<file path="config.mk">
export PLATFORM = ihp-sg13g2
export DESIGN_NAME = prng_arbiter
export DESIGN_NICKNAME = d
export VERILOG_FILES = /design/src/rtl/prng_arbiter.sv
export SDC_FILE = /design/constraint.sdc
export NUM_CORES = 1
export LEC_CHECK = 0
export BUFFER_PORTS_ARGS = -buffer_cell sg13g2_buf_2
export CORE_AREA = 22 22 98 101
export CTS_CLUSTER_DIAMETER = 200
export DETAILED_ROUTE_END_ITERATION = 16
export DIE_AREA = 0 0 120 123
export PLACE_DENSITY = 0.87
export SYNTH_ARGS = -nofsm -noshare
export SYNTH_HDL_FRONTEND = slang
export SYNTH_SLANG_ARGS = --single-unit
</file>
<file path="constraint.sdc">
create_clock -name clk -period 1.3 [get_ports clk]
set_clock_uncertainty 0.05 [all_clocks]
set_input_delay 0.195 -clock clk [delete_from_list [all_inputs] [get_ports clk]]
set_output_delay 0.195 -clock clk [all_outputs]
set_load 0.01 [all_outputs]
</file>
<file path="src/rtl/prng_arbiter.sv">
// prng_arbiter
// Round-robin arbiter that shares one 4-bit nibble PRNG between NREQ
// requesters. It builds WORD_W-bit words from consecutive PRNG nibbles, with
// the first nibble in the LSBs. Each finished word goes to the granted
// requester as a one-cycle, one-hot word_vld pulse. A watchdog recovers a
// stalled PRNG by pulsing its reset.
//
// Optional build macro: PRNG_STUCK_DET_EN
//   When defined, the block adds a sticky stuck_err output and a history
//   register holding the last delivered word. A word that repeats the
//   previous word, or is all-0 or all-1, sets stuck_err and resets the PRNG.
//
// Ports:
//   clk          clock, rising edge
//   res          asynchronous active-high reset
//   req          per-requester request levels
//   word_out     assembled word, meaningful while word_vld != 0
//   word_vld     one-hot delivery pulse to the grantee
//   busy         high whenever the FSM is not idle
//   timeout_err  sticky watchdog flag
//   stuck_err    sticky stuck-PRNG flag (PRNG_STUCK_DET_EN only)
//   prng_ena     PRNG enable
//   prng_res     PRNG synchronous reset (registered, high out of reset)
//   prng_dout    PRNG nibble
//   prng_done    PRNG done level
module prng_arbiter #(
  parameter int NREQ    = 4,
  parameter int WORD_W  = 16,
  parameter int TIMEOUT = 64
) (
  input  logic              clk,
  input  logic              res,
  input  logic [NREQ-1:0]   req,
  output logic [WORD_W-1:0] word_out,
  output logic [NREQ-1:0]   word_vld,
  output logic              busy,
  output logic              timeout_err,
`ifdef PRNG_STUCK_DET_EN
  output logic              stuck_err,
`endif
  output logic              prng_ena,
  output logic              prng_res,
  input  logic [3:0]        prng_dout,
  input  logic              prng_done
);

  localparam int NIB = WORD_W / 4;
  localparam int PW  = (NREQ > 1) ? $clog2(NREQ) : 1;
  localparam int CW  = (NIB > 1) ? $clog2(NIB) : 1;
  localparam int TW  = $clog2(TIMEOUT + 1);

  typedef enum logic [1:0] {
    IDLE,
    COLLECT,
    DELIVER
  } state_t;

  state_t            state_q, state_d;
  logic [PW-1:0]     ptr_q, ptr_d;
  logic [PW-1:0]     grant_q, grant_d;
  logic [CW-1:0]     nib_cnt_q, nib_cnt_d;
  logic [WORD_W-1:0] word_q, word_d;
  logic [TW-1:0]     wdog_q, wdog_d;
  logic              done_q, done_d;
  logic              timeout_err_q, timeout_err_d;
  logic              prng_res_q, prng_res_d;
`ifdef PRNG_STUCK_DET_EN
  logic              stuck_err_q, stuck_err_d;
  logic [WORD_W-1:0] last_word_q, last_word_d;
`endif

  logic              capture;
  logic              wdog_fire;
  logic              arb_found;
  logic [PW-1:0]     arb_idx;

  // Round-robin search: first requester after the pointer, wrapping around.
  always_comb begin
    arb_found = 1'b0;
    arb_idx   = ptr_q;
    for (int i = 1; i <= NREQ; i++) begin
      if (!arb_found && req[PW'((int'(ptr_q) + i) % NREQ)]) begin
        arb_found = 1'b1;
        arb_idx   = PW'((int'(ptr_q) + i) % NREQ);
      end
    end
  end

  // Only a fresh rising edge of done counts, so a level left high after
  // delivery cannot be taken as a new nibble. A capture beats the watchdog
  // when both happen in the same cycle.
  assign capture   = (state_q == COLLECT) && prng_done && !done_q;
  assign wdog_fire = (state_q == COLLECT) && !capture &&
                     (wdog_q == TW'(TIMEOUT - 1));

  always_comb begin
    state_d       = state_q;
    ptr_d         = ptr_q;
    grant_d       = grant_q;
    nib_cnt_d     = nib_cnt_q;
    word_d        = word_q;
    wdog_d        = wdog_q;
    done_d        = prng_done;
    timeout_err_d = timeout_err_q;
    prng_res_d    = 1'b0;
`ifdef PRNG_STUCK_DET_EN
    stuck_err_d   = stuck_err_q;
    last_word_d   = last_word_q;
`endif
    case (state_q)
      IDLE: begin
        if (arb_found) begin
          grant_d   = arb_idx;
          ptr_d     = arb_idx;
          nib_cnt_d = '0;
          wdog_d    = '0;
          state_d   = COLLECT;
        end
      end
      COLLECT: begin
        if (capture) begin
          word_d[int'(nib_cnt_q) * 4 +: 4] = prng_dout;
          wdog_d = '0;
          if (nib_cnt_q == CW'(NIB - 1)) begin
            state_d = DELIVER;
          end else begin
            nib_cnt_d = nib_cnt_q + CW'(1);
          end
        end else if (wdog_fire) begin
          // Put the pointer one behind the grantee so it wins again next time.
          timeout_err_d = 1'b1;
          prng_res_d    = 1'b1;
          word_d        = '0;
          nib_cnt_d     = '0;
          ptr_d         = (grant_q == '0) ? PW'(NREQ - 1) : grant_q - PW'(1);
          state_d       = IDLE;
        end else begin
          wdog_d = wdog_q + TW'(1);
        end
      end
      DELIVER: begin
        nib_cnt_d = '0;
        state_d   = IDLE;
`ifdef PRNG_STUCK_DET_EN
        last_word_d = word_q;
        if ((word_q == last_word_q) || (word_q == '0) || (word_q == '1)) begin
          stuck_err_d = 1'b1;
          prng_res_d  = 1'b1;
        end
`endif
      end
      default: state_d = IDLE;
    endcase
  end

  always_ff @(posedge clk or posedge res) begin
    if (res) begin
      state_q       <= IDLE;
      ptr_q         <= PW'(NREQ - 1);
      grant_q       <= '0;
      nib_cnt_q     <= '0;
      word_q        <= '0;
      wdog_q        <= '0;
      done_q        <= 1'b0;
      timeout_err_q <= 1'b0;
      prng_res_q    <= 1'b1;
`ifdef PRNG_STUCK_DET_EN
      stuck_err_q   <= 1'b0;
      last_word_q   <= '0;
`endif
    end else begin
      state_q       <= state_d;
      ptr_q         <= ptr_d;
      grant_q       <= grant_d;
      nib_cnt_q     <= nib_cnt_d;
      word_q        <= word_d;
      wdog_q        <= wdog_d;
      done_q        <= done_d;
      timeout_err_q <= timeout_err_d;
      prng_res_q    <= prng_res_d;
`ifdef PRNG_STUCK_DET_EN
      stuck_err_q   <= stuck_err_d;
      last_word_q   <= last_word_d;
`endif
    end
  end

  assign word_out    = word_q;
  assign word_vld    = (state_q == DELIVER) ? (NREQ'(1) << grant_q) : '0;
  assign busy        = (state_q != IDLE);
  assign timeout_err = timeout_err_q;
  assign prng_ena    = (state_q == COLLECT) && !wdog_fire;
  assign prng_res    = prng_res_q;
`ifdef PRNG_STUCK_DET_EN
  assign stuck_err   = stuck_err_q;
`endif

endmodule

</file>
<file path="ihp-sg13g2_excerpts/config.mk">
# Some lines of ihp-sg13g2/config.mk
# The design's config.mk overrides what is set with ?=.
export DONT_USE_CELLS += \
sg13g2_lgcp_1 \
sg13g2_sighold \
sg13g2_slgcp_1 \
sg13g2_dfrbp_2
export MIN_ROUTING_LAYER    ?= Metal2
export MAX_ROUTING_LAYER    ?= Metal5
</file>
<file path="ihp-sg13g2_excerpts/tech.lef">
# Some lines of ihp-sg13g2/lef/sg13g2_tech.lef
LAYER Metal1
  TYPE ROUTING ;
  DIRECTION HORIZONTAL ;
  PITCH 0.42 ;
  WIDTH 0.16 ;
END Metal1
LAYER Metal2
  TYPE ROUTING ;
  DIRECTION VERTICAL ;
  PITCH 0.48 ;
  WIDTH 0.20 ;
END Metal2
LAYER Metal3
  TYPE ROUTING ;
  DIRECTION HORIZONTAL ;
  PITCH 0.42 ;
  WIDTH 0.20 ;
END Metal3
LAYER Metal4
  TYPE ROUTING ;
  DIRECTION VERTICAL ;
  PITCH 0.48 ;
  WIDTH 0.20 ;
END Metal4
LAYER Metal5
  TYPE ROUTING ;
  DIRECTION HORIZONTAL ;
  PITCH 0.42 ;
  WIDTH 0.20 ;
END Metal5
# Some lines of ihp-sg13g2/lef/sg13g2_stdcell.lef
SITE CoreSite
  CLASS CORE ;
  SIZE 0.48 BY 3.78 ;
END CoreSite
</file>
<file path="ihp-sg13g2_excerpts/setRC.tcl">
# Some lines of ihp-sg13g2/setRC.tcl
# kohm/um and pF/um, for estimates until the routed wires are extracted.
set_layer_rc -layer Metal2 -resistance 2.53519E-03 -capacitance 1.69121E-04
set_layer_rc -layer Metal3 -resistance 1.54329E-03 -capacitance 1.82832E-04
set_layer_rc -layer Metal4 -resistance 6.31424E-04 -capacitance 1.66454E-04
set_layer_rc -layer Metal5 -resistance 6.84051E-04 -capacitance 8.57431E-05
set_wire_rc -signal -resistance 2.07259E-03 -capacitance 1.73072E-04
set_wire_rc -clock -resistance 2.48603E-03 -capacitance 1.44812E-04
</file>
<file path="ihp-sg13g2_excerpts/cells.lib">
/* An excerpt, not the whole library; the values are those that the flow read. Cells: for some kinds
   of gate, the type with the most instances after synthesis of run 1. Some cells of the worst setup
   path after synthesis of run 1 are included. Delay tables are given for some arcs of that path,
   cut to the rows and columns near its slews and loads. Of an arc's conditions, only those that set
   its delay on the path are kept. Everything else is left out. */
/* ihp-sg13g2/lib/sg13g2_stdcell_typ_1p20V_25C.lib */
library (sg13g2_stdcell_typ_1p20V_25C) {
  delay_model : table_lookup;
  capacitive_load_unit (1,pf);
  leakage_power_unit : "1pW";
  time_unit : "1ns";
  voltage_unit : "1V";
  nom_temperature : 25;
  nom_voltage : 1.2;
  operating_conditions (sg13g2_stdcell_typ_1p20V_25C) {
    process : 1;
    temperature : 25;
    voltage : 1.2;
  }
  lu_table_template (TIMING_DELAY_7x7ds1) {
    variable_1 : input_net_transition;
    variable_2 : total_output_net_capacitance;
  }
  cell (sg13g2_a21o_1) {
    area : 12.7008;
    pin (X) {
      direction : "output";
      function : "((A1*A2)+B1)";
      timing () {
        related_pin : "A2";
        timing_sense : positive_unate;
        timing_type : combinational;
        when : "!B1";
        cell_fall (TIMING_DELAY_7x7ds1) {
          index_1 ("0.0186, 0.0966");
          index_2 ("0.001, 0.0234, 0.039");
          values ( \
            "0.100553, 0.165033, 0.201213", \
            "0.131804, 0.196942, 0.23306" \
          );
        }
      }
    }
    pin (A1) {
      direction : "input";
      capacitance : 0.00271758;
      rise_capacitance : 0.00270998;
      fall_capacitance : 0.00272519;
    }
    pin (A2) {
      direction : "input";
      capacitance : 0.00280734;
      rise_capacitance : 0.00285139;
      fall_capacitance : 0.00276328;
    }
    pin (B1) {
      direction : "input";
      capacitance : 0.00263163;
      rise_capacitance : 0.00269596;
      fall_capacitance : 0.00256731;
    }
  }
  cell (sg13g2_dfrbpq_1) {
    area : 48.9888;
    cell_leakage_power : 510.516;
    pin (Q) {
      direction : "output";
      function : "IQ";
    }
    pin (CLK) {
      direction : "input";
      capacitance : 0.00276968;
      rise_capacitance : 0.00296935;
      fall_capacitance : 0.00253673;
    }
    pin (D) {
      direction : "input";
      capacitance : 0.00141962;
      rise_capacitance : 0.00140953;
      fall_capacitance : 0.00142972;
    }
    pin (RESET_B) {
      direction : "input";
      capacitance : 0.00508666;
      rise_capacitance : 0.00509659;
      fall_capacitance : 0.00507838;
    }
    ff (IQ,IQN) {
      clear : "RESET_B'";
      clocked_on : "CLK";
      next_state : "D";
    }
  }
  cell (sg13g2_inv_1) {
    area : 5.4432;
    cell_leakage_power : 63.0032;
    pin (Y) {
      direction : "output";
      function : "!(A)";
    }
    pin (A) {
      direction : "input";
      capacitance : 0.00286745;
      rise_capacitance : 0.0029192;
      fall_capacitance : 0.00281571;
    }
  }
  cell (sg13g2_inv_4) {
    area : 10.8864;
    pin (Y) {
      direction : "output";
      function : "!(A)";
      timing () {
        related_pin : "A";
        timing_sense : negative_unate;
        timing_type : combinational;
        cell_fall (TIMING_DELAY_7x7ds1) {
          index_1 ("0.0966, 0.174, 0.3294");
          index_2 ("0.001, 0.0936");
          values ( \
            "0.0319803, 0.117677", \
            "0.0399339, 0.151627", \
            "0.0498548, 0.202455" \
          );
        }
      }
    }
    pin (A) {
      direction : "input";
      capacitance : 0.0112211;
      rise_capacitance : 0.0114223;
      fall_capacitance : 0.0110198;
    }
  }
  cell (sg13g2_nand2_1) {
    area : 7.2576;
    cell_leakage_power : 81.2456;
    pin (Y) {
      direction : "output";
      function : "!(A*B)";
    }
    pin (A) {
      direction : "input";
      capacitance : 0.00288593;
      rise_capacitance : 0.00292764;
      fall_capacitance : 0.00284422;
    }
    pin (B) {
      direction : "input";
      capacitance : 0.00297812;
      rise_capacitance : 0.00309603;
      fall_capacitance : 0.0028602;
    }
  }
  cell (sg13g2_nand2_2) {
    area : 10.8864;
    pin (Y) {
      direction : "output";
      function : "!(A*B)";
      timing () {
        related_pin : "A";
        timing_sense : negative_unate;
        timing_type : combinational;
        cell_fall (TIMING_DELAY_7x7ds1) {
          index_1 ("0.0186, 0.0966");
          index_2 ("0.001, 0.0468, 0.078");
          values ( \
            "0.027759, 0.128487, 0.194985", \
            "0.0486642, 0.169885, 0.237191" \
          );
        }
      }
    }
    pin (A) {
      direction : "input";
      capacitance : 0.00559162;
      rise_capacitance : 0.00568422;
      fall_capacitance : 0.00549903;
    }
    pin (B) {
      direction : "input";
      capacitance : 0.00571313;
      rise_capacitance : 0.00595231;
      fall_capacitance : 0.00547395;
    }
  }
  cell (sg13g2_nor2_2) {
    area : 10.8864;
    pin (Y) {
      direction : "output";
      function : "!(A+B)";
      timing () {
        related_pin : "A";
        timing_sense : negative_unate;
        timing_type : combinational;
        cell_rise (TIMING_DELAY_7x7ds1) {
          index_1 ("0.0966, 0.174");
          index_2 ("0.0234, 0.039");
          values ( \
            "0.136898, 0.183051", \
            "0.16073, 0.209575" \
          );
        }
      }
    }
    pin (A) {
      direction : "input";
      capacitance : 0.00580332;
      rise_capacitance : 0.0057576;
      fall_capacitance : 0.00584904;
    }
    pin (B) {
      direction : "input";
      capacitance : 0.00560432;
      rise_capacitance : 0.00575112;
      fall_capacitance : 0.00545751;
    }
  }
  cell (sg13g2_o21ai_1) {
    area : 9.072;
    cell_leakage_power : 126.64;
    pin (Y) {
      direction : "output";
      function : "!((A1+A2)*B1)";
    }
    pin (A1) {
      direction : "input";
      capacitance : 0.00337155;
      rise_capacitance : 0.00346418;
      fall_capacitance : 0.00327892;
    }
    pin (A2) {
      direction : "input";
      capacitance : 0.0033406;
      rise_capacitance : 0.00352754;
      fall_capacitance : 0.00315366;
    }
    pin (B1) {
      direction : "input";
      capacitance : 0.00320963;
      rise_capacitance : 0.00329962;
      fall_capacitance : 0.00311964;
    }
  }
}
</file>
## Cells and area after synthesis of run 1, for the excerpt's cell types

Instances and area:

| cell | count | area (um^2) |
|---|---|---|
| dfrbpq_1 | 34 | 1,665.6 |
| o21ai_1 | 32 | 290.3 |
| nand2_1 | 21 | 152.4 |
| inv_1 | 15 | 81.6 |
| a21o_1 | 6 | 76.2 |
| inv_4 | 1 | 10.9 |
| nand2_2 | 1 | 10.9 |
| nor2_2 | 1 | 10.9 |
| other types (18) | 68 | 665.7 |
| all cells | 179 | 2,964.6 |

## Worst setup path after synthesis of run 1, arc by arc

Ideal clock, no wire load.

| start of the path | value |
|---|---|
| kind | register to register |
| launch clock arrival | 0.0000 ns |

Arc by arc:

| cell | arc | edge in and out | slew at the input (ns) | output load (pF) | cell delay (ns) |
|---|---|---|---|---|---|
| dfrbpq_1 | CLK to Q | rise to rise | 0.0000 | 0.0200 | 0.2026 |
| nor2b_2 | B_N to Y | rise to rise | 0.0901 | 0.0144 | 0.1531 |
| nand2_2 | A to Y | rise to fall | 0.0823 | 0.0301 | 0.1194 |
| nor2_2 | A to Y | fall to rise | 0.1060 | 0.0244 | 0.1428 |
| inv_4 | A to Y | rise to fall | 0.1218 | 0.0210 | 0.0549 |
| mux2_1 | S to X | fall to fall | 0.0388 | 0.0028 | 0.1213 |
| a21o_1 | A2 to X | fall to fall | 0.0357 | 0.0014 | 0.1086 |

| end of the path | value |
|---|---|
| arrival time | 0.9027 ns |
| data required time | 1.1309 ns |
| setup slack | 0.2282 ns |

==> impl_metrics.json, run 1 <==
{
  "timing.rr.start": "wdog_q[0]$_DFFE_PP0P_",
  "grt_pass1_vias": 1376,
  "nWellTaps": 0,
  "initial_core_util_pct": 51.7,
  "syn-num-nets": 190,
  "synth_top_area_share_pct": 56.2,
  "synth_top_cell_by_area": "dfrbpq_1",
  "reg2reg_to": "ptr_q[0]$_DFFE_PP1P_",
  "hold_buffers": 0,
  "clock_latency_ns": 0.22,
  "grt_usage_pct": 5.60,
  "postRouteAntennaNets": 0,
  "row_count": 20,
  "synth_xor_area_share_pct": 0.490,
  "finalSetupTns_ns": 0,
  "vias": 1468,
  "yosys_warnings": 1,
  "routed_via_density": 6.14,
  "slew_violations": 0,
  "yosys.cell_count.top_type": "dfrbpq_1",
  "power_mw": 3.40,
  "holdPathStages": 1,
  "required_ns": 1.05,
  "avgRoutedWirePerCell_microns": 24.9,
  "grt_pass1_wl_microns": 9010,
  "grt_max_degree": 9,
  "final-setup-viol-count": 0,
  "syn_to_final_growth_pct": 19.3,
  "synth_comb_area_leader": "simple AND/OR/NAND/NOR gates",
  "ys_types": 26,
  "hold_path.class": "primary input to flop",
  "drtPass1Iterations": 4,
  "path_cells": "nand2_1 > or4_1 > nor2_2 > nor2_1 > buf_2",
  "yosys.area_share.simple_pct": 21.0,
  "hold_viol": 0,
  "first_iter_violations": 72,
  "ys_seq_area_share_pct": 56.2,
  "final_cells": 239,
  "cts_tree": "built",
  "cts_max_path_buffers": 2,
  "tightest_slew_ns": 0.232,
  "syn_area_sq_um": 2960,
  "hp-start": "prng_done",
  "yosys-top-cells-count": "dfrbpq_1, o21ai_1, nand2_1, inv_1, nor2_1",
  "endpoint_kind": "output pin",
  "antenna_found_initial": 0,
  "cp_max_fo": 5,
  "rr_worst_depth": 7,
  "gp_congestion": 0.483,
  "num_io_pins": 35,
  "start_kind": "flop",
  "layout.nets": 246,
  "synth_compound_area_share_pct": 17.3,
  "dieWidth_microns": 120,
  "dp_hpwl_microns": 4590,
  "drcViolationCount": 0,
  "max_cap_violations": 0,
  "synth.area.top_cells": "dfrbpq_1, o21ai_1, nand2_1, nor2_1, inv_1",
  "placed_cells": 221,
  "portBuffers": 34,
  "cts_buffers": 9,
  "cellLeakagePower_nw": 157,
  "fin_crit_sh_pct": 93.1,
  "fanout_violations": 0,
  "max_stage_delay_ns": 0.22,
  "fill_cells": 295,
  "ys_ff_latch": 34,
  "core_sq_um": 5730,
  "slowest_stage": "dfrbpq_1",
  "cts.htree.levels": 3,
  "clk_pin_slew_worst_paths_ns": 0.04,
  "synthFlopType": "dfrbpq_1",
  "slew_headroom_pct": 90.7,
  "wl_microns": 5950,
  "drive_above_1_share_pct": 23.4,
  "crit_type": "flop to output pin",
  "worst_ir_drop_vdd_v": 0.00950,
  "p_per_area_nw_per_um2": 960,
  "design_area_sq_um": 3540,
  "dieHeight_microns": 123,
  "diodes": 0,
  "crit_arrival_ns": 0.97,
  "synthCells": 179,
  "overflow": 0,
  "place_area_sq_um": 3330,
  "muxShareOfSynthArea_pct": 1.22,
  "finalCriticalPeriod_ns": 1.21,
  "hold_end": "done_q$_DFF_PP0_",
  "syn_avg_cell_area_sq_um": 16.6,
  "dieArea_sq_um": 14800,
  "status": "finished, final reports clean",
  "reg2reg_slack_ns": 0.09,
  "root_buffer": "buf_4",
  "cts_sinks": 34,
  "fmax_mhz": 826
}
-- report_power, final --
part / switching (mW) / internal [mW]
Sequential: 0.186 / 1.90
Clock: 0.253 / 0.267
Combinational: 0.439 / 0.353
Total: 0.878 / 2.52
-- layout make-up --
class / instances / area [sq um] / area share (%)
Inverter: 16 / 92.5 / 2.62
Sequential cell: 34 / 1670 / 47.3
Clock inverter: 6 / 32.7 / 0.924
Timing Repair Buffer: 48 / 410 / 11.6
Multi-Input combinational cell: 126 / 1200 / 33.9
Clock buffer: 9 / 131 / 3.69
-- worst max-delay path, delay by kind of cell (launching register included) --
kind                   cells  cell delay [ns]
flip-flops                 1             0.22
buffers and inverters      1             0.09
AND/OR/NAND/NOR            4             0.43
-- registers in the layout, summed over array words and instances (netlist names) --
name / count
prng_res: 1
word_out: 16
timeout_err: 1
ptr_q: 2
state_q: 2
grant_q: 2
nib_cnt_q: 2
wdog_q: 7
done_q: 1
-- how the worst max path moves through the flow --
| stage | to | startpoint | slack (ns) | depth (start not counted) |
|---|---|---|---|---|
| 3_3_place_gp | ptr_q[0]$_DFFE_PP1P_ | wdog_q[2]$_DFFE_PP0P_ | 0.13 | 6 |
| 6_report | prng_ena | wdog_q[0]$_DFFE_PP0P_ | 0.09 | 5 |
| 4_1_cts | prng_ena | wdog_q[0]$_DFFE_PP0P_ | 0.04 | 5 |
| 3_5_place_dp | word_out[13]$_DFFE_PP0P_ | state_q[0]$_DFFE_PP0P_ | 0.10 | 6 |
| 2_1_floorplan | ptr_q[0]$_DFFE_PP1P_ | state_q[0]$_DFFE_PP0P_ | 0.23 | 6 |
| 5_1_grt | prng_ena | wdog_q[0]$_DFFE_PP0P_ | -0.002 | 5 |
-- placed cells by master, fill, tap and decap left out, drive strengths merged --
cell type  count
a21o           6
a21oi          8
a221oi         2
a22oi          4
and2           7
and3           2
buf           57
dfrbpq        34
inv           22
mux2           2
nand2         22
nand2b         6
nand3          7
nor2          15
nor2b          3
nor3           2
nor4           4
o21ai         32
or2            2
or4            1
xnor2          1
-- per-stage QoR --
stage          worst slack [ns]  utilization [%]  hold slack, ns
6_report                 0.0895             61.7          0.0159
2_1_floorplan             0.228                -           0.177
3_3_place_gp              0.131             58.1           0.222
5_1_grt                -0.00166             61.7         0.00390
4_1_cts                  0.0443             61.2          0.0138
3_5_place_dp              0.101             58.1           0.226
-- metal layers --
metal	global-route usage (%)	up-vias	routed length (microns)
Metal4	0	0	287
Metal3	7.83	60	2330
Metal2	15.4	652	3330
Metal1	-	756	-
Metal5	0	-	0
-- timing repair --
action / CTS / global route
endpoints found under the hold margin: 0 / 0
setup buffers: 2 / 1
pin swaps: 1 / 1
setup endpoints to repair: 1 / 11
resized for setup: 0 / 7
-- kinds of logic after synthesis --
group	after synthesis
compound gates	52
xor+xnor	1
buf+inv	19
flops	34
mux	2
simple gates	71
Note: power is estimated with default switching activity, not from simulation.
==> inputs of run 2 (changes only) <==
--- a/config.mk
+++ b/config.mk
@@ -6,11 +6,11 @@
 export NUM_CORES = 1
 export LEC_CHECK = 0
 export BUFFER_PORTS_ARGS = -buffer_cell sg13g2_buf_2
-export CORE_AREA = 22 22 98 101
+export CORE_AREA = 22 22 101 104
 export CTS_CLUSTER_DIAMETER = 200
 export DETAILED_ROUTE_END_ITERATION = 16
-export DIE_AREA = 0 0 120 123
-export PLACE_DENSITY = 0.87
+export DIE_AREA = 0 0 123 126
+export PLACE_DENSITY = 0.81
 export SYNTH_ARGS = -nofsm -noshare
 export SYNTH_HDL_FRONTEND = slang
 export SYNTH_SLANG_ARGS = --single-unit
==> impl_metrics.json, run 2 (synthesis results as in run 1) <==
{
  "first_iter_violations": 65,
  "hold_buffers": 0,
  "cp_max_fo": 4,
  "final_cells": 240,
  "avgRoutedWirePerCell_microns": 23.0,
  "combPwrFrac_pct": 22.9,
  "max_stage_delay_ns": 0.22,
  "clk_pin_slew_worst_paths_ns": 0.04,
  "endpoint": "prng_ena",
  "final_cell_mix": "buf_2, o21ai_1, dfrbpq_1",
  "final-setup-viol-count": 0,
  "fin_crit_sh_pct": 93.3,
  "reg2reg_slack_ns": 0.12,
  "required_ns": 1.05,
  "wl_metal2_microns": 3270,
  "dieWidth_microns": 123,
  "slew_headroom_pct": 90.4,
  "drcViolationCount": 0,
  "p_int_mw": 2.52,
  "clock_latency_ns": 0.22,
  "placed_cells": 223,
  "hold_path.class": "primary input to flop",
  "max_cap_violations": 0,
  "cts_buffers": 9,
  "root_buffer": "buf_4",
  "vias": 1407,
  "antenna_found_initial": 0,
  "wl_metal3_microns": 2160,
  "drive_above_1_share_pct": 22.9,
  "reg2reg_to": "word_out[14]$_DFFE_PP0P_",
  "slowest_stage": "dfrbpq_1",
  "grt_pass1_wl_microns": 8750,
  "endpoint_kind": "output pin",
  "route.metal4.wl_microns": 101,
  "finalCriticalPeriod_ns": 1.21,
  "cellLeakagePower_nw": 188,
  "finalSetupTns_ns": 0,
  "rsz0062_at_grt": "false",
  "start_kind": "flop",
  "cts_tree": "built",
  "crit_type": "flop to output pin",
  "cp-startpoint": "wdog_q[3]$_DFFE_PP0P_",
  "path_cells": "nand2_2 > or4_1 > nor2_2 > nor2_1 > buf_2",
  "place_area_sq_um": 3350,
  "tightest_slew_ns": 0.240,
  "syn_to_final_growth_pct": 19.5,
  "cts.htree.levels": 3,
  "worst_ir_drop_vdd_v": 0.00681,
  "diodes": 0,
  "grt_pass1_vias": 1417,
  "design_area_sq_um": 3540,
  "seq_area_sq_um": 1670,
  "fill_cells": 341,
  "initial_core_util_pct": 47.4,
  "overflow": 0,
  "core_sq_um": 6250,
  "crit_arrival_ns": 0.97,
  "cts_sinks": 34,
  "p_sw_share_pct": 25.4,
  "dp_hpwl_microns": 4350,
  "num_io_pins": 35,
  "grt_max_degree": 9,
  "timing.rr.start": "state_q[0]$_DFFE_PP0P_",
  "final_core_util_pct": 56.7,
  "largest_reg_flops": 16,
  "fmax_mhz": 824,
  "layout.nets": 247,
  "routed_via_density": 5.86,
  "status": "finished, final reports clean",
  "row_count": 21,
  "nWellTaps": 0,
  "seqPwrFrac_pct": 61.8,
  "hold_viol": 0,
  "postRouteAntennaNets": 0,
  "gp_congestion": 0.493,
  "dieArea_sq_um": 15500,
  "rr_worst_depth": 6,
  "cts_max_path_buffers": 2,
  "power_mw": 3.38,
  "final_common_cell": "buf_2",
  "dieHeight_microns": 126,
  "p_per_area_nw_per_um2": 953,
  "fanout_violations": 0,
  "drtPass1Iterations": 4,
  "portBuffers": 34,
  "switching_power_uw": 858,
  "multi_input_area_sq_um": 1200,
  "wl_microns": 5530,
  "grt_usage_pct": 5.02,
  "p_clk_share_pct": 15.4,
  "slew_violations": 0
}
==> run 2: cell types whose count changed in the layout (fill, tap and decap cells not counted) <==
cell	before	now
nor2_2	3	1
nor3_1	2	1
nor3_2	0	1
nor2_1	12	14
dfrbpq_1	31	32
buf_2	34	35
dfrbpq_2	3	2
==> run 2: area by class of cell <==
class,count,share of cell area (%)
flip-flops and latches,34,47.1
multi-input cells,126,33.8
repair buffers,49,11.8
clock buffers,9,3.69
inverters,16,2.61
clock inverters,6,0.922
==> run 2: power by group through the flow <==
stage	Sequential, mW	Combinational [mW]	Clock [mW]
detailed placement	2.09	0.779	0
global placement	2.08	0.762	0
floorplan	2.08	0.442	0
global route	2.12	0.869	0.565
finish	2.09	0.772	0.518
CTS	2.07	0.784	0.525
==> run 2: repair_timing <==
item                       in CTS  in global routing
setup endpoints to repair       1                  4
hold endpoints to repair        0                  0
setup buffers                   2                  0
resized for setup               0                  6
pin swaps                       1                  0
==> run 2: worst min path at each step <==
stage,start,end,slack [ns],cells past startpoint
2_1_floorplan,prng_done,done_q$_DFF_PP0_,0.18,0
3_3_place_gp,word_out[11]$_DFFE_PP0P_,word_out[11]$_DFFE_PP0P_,0.22,2
3_5_place_dp,timeout_err$_DFFE_PP0P_,timeout_err$_DFFE_PP0P_,0.23,1
4_1_cts,prng_done,done_q$_DFF_PP0_,0.02,1
5_1_grt,prng_done,done_q$_DFF_PP0_,0.01,1
6_report,prng_done,done_q$_DFF_PP0_,0.03,1
==> run 2: metal layers <==
layer	vias to the layer above	part of all wire (%)	global-route usage, %
Metal5	-	0	0
Metal4	0	1.8	0.123
Metal3	18	39	7.20
Metal2	635	59	13.7
Metal1	754	-	-
==> run 2: worst max-delay path: cells and delay by family (launching register included) <==
kind	cells	cell delay, ns
simple gates	4	0.44
buf+inv	1	0.09
flops	1	0.22
==> run 2: per-stage QoR <==
step | worst slack (ns) | hold slack (ns)
after detailed placement | 0.104 | 0.225
after global placement | 0.132 | 0.221
final | 0.0867 | 0.0261
after floorplan | 0.228 | 0.177
after global routing | 0.00237 | 0.0124
after CTS | 0.0429 | 0.0213
==> inputs of run 3 (changes only) <==
==> config.mk (replaced) <==
export PLATFORM = ihp-sg13g2
export DESIGN_NAME = prng_arbiter
export DESIGN_NICKNAME = d
export VERILOG_FILES = /design/src/rtl/prng_arbiter.sv
export SDC_FILE = /design/constraint.sdc
export NUM_CORES = 1
export LEC_CHECK = 0
export ABC_AREA = 1
export ABC_CLOCK_PERIOD_IN_PS = 1300
export BUFFER_PORTS_ARGS = -buffer_cell sg13g2_buf_2
export CORE_AREA = 22 22 108 111
export CTS_CLUSTER_DIAMETER = 200
export DETAILED_ROUTE_END_ITERATION = 16
export DIE_AREA = 0 0 130 133
export PLACE_DENSITY = 0.75
export SYNTH_ARGS = -nofsm -noshare
export SYNTH_HDL_FRONTEND = slang
export SYNTH_SLANG_ARGS = --single-unit
==> impl_metrics.json, run 3 <==
{
  "status": "finished with violations",
  "violations": "negative setup slack",
  "drive_above_1_share_pct": 23.8,
  "row_count": 23,
  "root_buffer": "buf_4",
  "synth.area.top_cells": "dfrbpq_1, nand2_1, inv_1, o21ai_1, nor2_1",
  "largest_reg_flops": 16,
  "hold_path.class": "primary input to flop",
  "drtPass1Iterations": 4,
  "cts_sinks": 34,
  "power_mw": 3.84,
  "nWellTaps": 0,
  "place_area_sq_um": 3670,
  "hp-start": "prng_done",
  "cts.htree.levels": 3,
  "routed_via_density": 5.18,
  "crit_type": "flop to output pin",
  "gp_congestion": 0.507,
  "ys_seq_area_share_pct": 51.6,
  "grt_usage_pct": 5.06,
  "grt_max_degree": 9,
  "max_cap_violations": 0,
  "p_per_area_nw_per_um2": 920,
  "vias": 1721,
  "synth_top_area_share_pct": 51.6,
  "overflow": 0,
  "drcViolationCount": 0,
  "timing.rr.start": "wdog_q[1]$_DFFE_PP0P_",
  "max_stage_delay_ns": 0.19,
  "synthFlopType": "dfrbpq_1",
  "dieHeight_microns": 133,
  "synth_top_cell_by_area": "dfrbpq_1",
  "num_io_pins": 35,
  "first_iter_violations": 111,
  "syn_avg_cell_area_sq_um": 13.7,
  "postRouteAntennaNets": 0,
  "grt_pass1_vias": 1675,
  "tightest_slew_ns": 0.277,
  "slowest_stage": "dfrbpq_2",
  "cp_max_fo": 2,
  "yosys_warnings": 1,
  "final_common_cell": "nand2_1",
  "finalWorstSetupSlack_ns": -0.0980,
  "worst_ir_drop_vdd_v": 0.00647,
  "cts_buffers": 9,
  "clock_latency_ns": 0.22,
  "layout.nets": 339,
  "path_cells": "nand3_1 > nand2b_2 > buf_2 > nor2_2 > nand4_1 > nand2_1 > inv_2 > buf_2",
  "cts_tree": "built",
  "start_kind": "flop",
  "syn-num-nets": 247,
  "dieArea_sq_um": 17300,
  "clk_pin_slew_worst_paths_ns": 0.04,
  "avgRoutedWirePerCell_microns": 18.9,
  "antenna_found_initial": 0,
  "syn_to_final_growth_pct": 29.2,
  "fin_crit_sh_pct": 108,
  "dieWidth_microns": 130,
  "endpoint_kind": "output pin",
  "portBuffers": 34,
  "core_sq_um": 7470,
  "required_ns": 1.05,
  "cellLeakagePower_nw": 224,
  "crit_arrival_ns": 1.15,
  "slew_headroom_pct": 89.0,
  "hold_viol": 0,
  "cp_common_cell": "buf_2",
  "syn_area_sq_um": 3230,
  "final_cell_mix": "nand2_1, buf_1, inv_1",
  "fmax_mhz": 715,
  "fanout_violations": 0,
  "final_core_util_pct": 55.8,
  "ys_ff_latch": 34,
  "ys_types": 20,
  "cts_max_path_buffers": 2,
  "finalCriticalPeriod_ns": 1.40,
  "design_area_sq_um": 4170,
  "final-setup-viol-count": 12,
  "diodes": 0,
  "cp-startpoint": "wdog_q[1]$_DFFE_PP0P_",
  "slew_violations": 0,
  "dp_hpwl_microns": 4560,
  "wl_microns": 6290,
  "yosys.cell_count.top_type": "nand2_1",
  "yosys-top-cells-count": "nand2_1, inv_1, dfrbpq_1, nor2_1, o21ai_1",
  "rsz0062_at_grt": "true",
  "grt_pass1_wl_microns": 9870,
  "initial_core_util_pct": 43.2,
  "synthCells": 236
}
==> run 3: cell type report <==
cell class	count	area [sq um]
clock buffers	9	131
clock inverters	6	32.7
fillers	453	3300
inverters	38	220
multi-input cells	163	1390
flip-flops and latches	34	1680
repair buffers	82	720
==> run 3: critical path: cells and delay by family, from the launching register on <==
kind / cells / cell delay, ns
buffers and inverters: 3 / 0.20
flip-flops: 1 / 0.19
AND/OR/NAND/NOR: 5 / 0.54
==> run 3: final timing paths <==
check,endpoint,cells past startpoint,slack [ns]
min in group asynchronous,word_out[7]$_DFFE_PP0P_,2,0.24
worst max register to register,nib_cnt_q[0]$_DFFE_PP0P_,11,-0.04
worst min-delay path,done_q$_DFF_PP0_,1,0.04
max in group asynchronous,word_out[15]$_DFFE_PP0P_,3,0.67
worst min register to register,timeout_err$_DFFE_PP0P_,1,0.23
worst max-delay path,prng_ena,8,-0.1
==> run 3: power by group <==
| group | internal, mW | switching [mW] | total [mW] |
|---|---|---|---|
| combinational | 0.575 | 0.740 | 1.32 |
| sequential | 1.86 | 0.146 | 2.01 |
| clock | 0.267 | 0.246 | 0.513 |
==> run 3: what timing repair did <==
action,in CTS,in global routing
hold buffers,0,0
setup buffers,25,12
endpoints found under the setup margin,9,31
gates resized for setup,8,25
pin swaps,5,15
==> run 3: routing by layer <==
layer	routed length (microns)	vias up	GRT usage (%)	share of wire [%]
Metal3	2520	50	7.25	40
Metal5	0	-	0	0
Metal2	3540	719	13.9	56
Metal4	231	0	0	3.7
Metal1	-	952	-	-
==> run 3: logic make-up (layout without fill, tap and decap cells) <==
kind of cell,after synthesis,count (layout),synth area share [%]
flip-flops,34,34,51.6
XOR/XNOR,3,3,1.35
buffers and inverters,39,135,7.09
AND/OR/NAND/NOR,133,133,32.0
AO/OA/AOI/OAI,27,27,7.93
==> run 3: through the flow <==
stage	cells	hold slack (ns)	worst slack, ns	setup TNS [ns]
floorplan	236	0.177	0.0768	0
global placement	289	0.226	0.0214	0
detailed placement	289	0.229	-0.00823	-0.0161
CTS	329	0.0313	-0.0138	-0.0138
global route	332	0.0164	-0.201	-2.09
finish	332	0.0388	-0.0980	-0.324
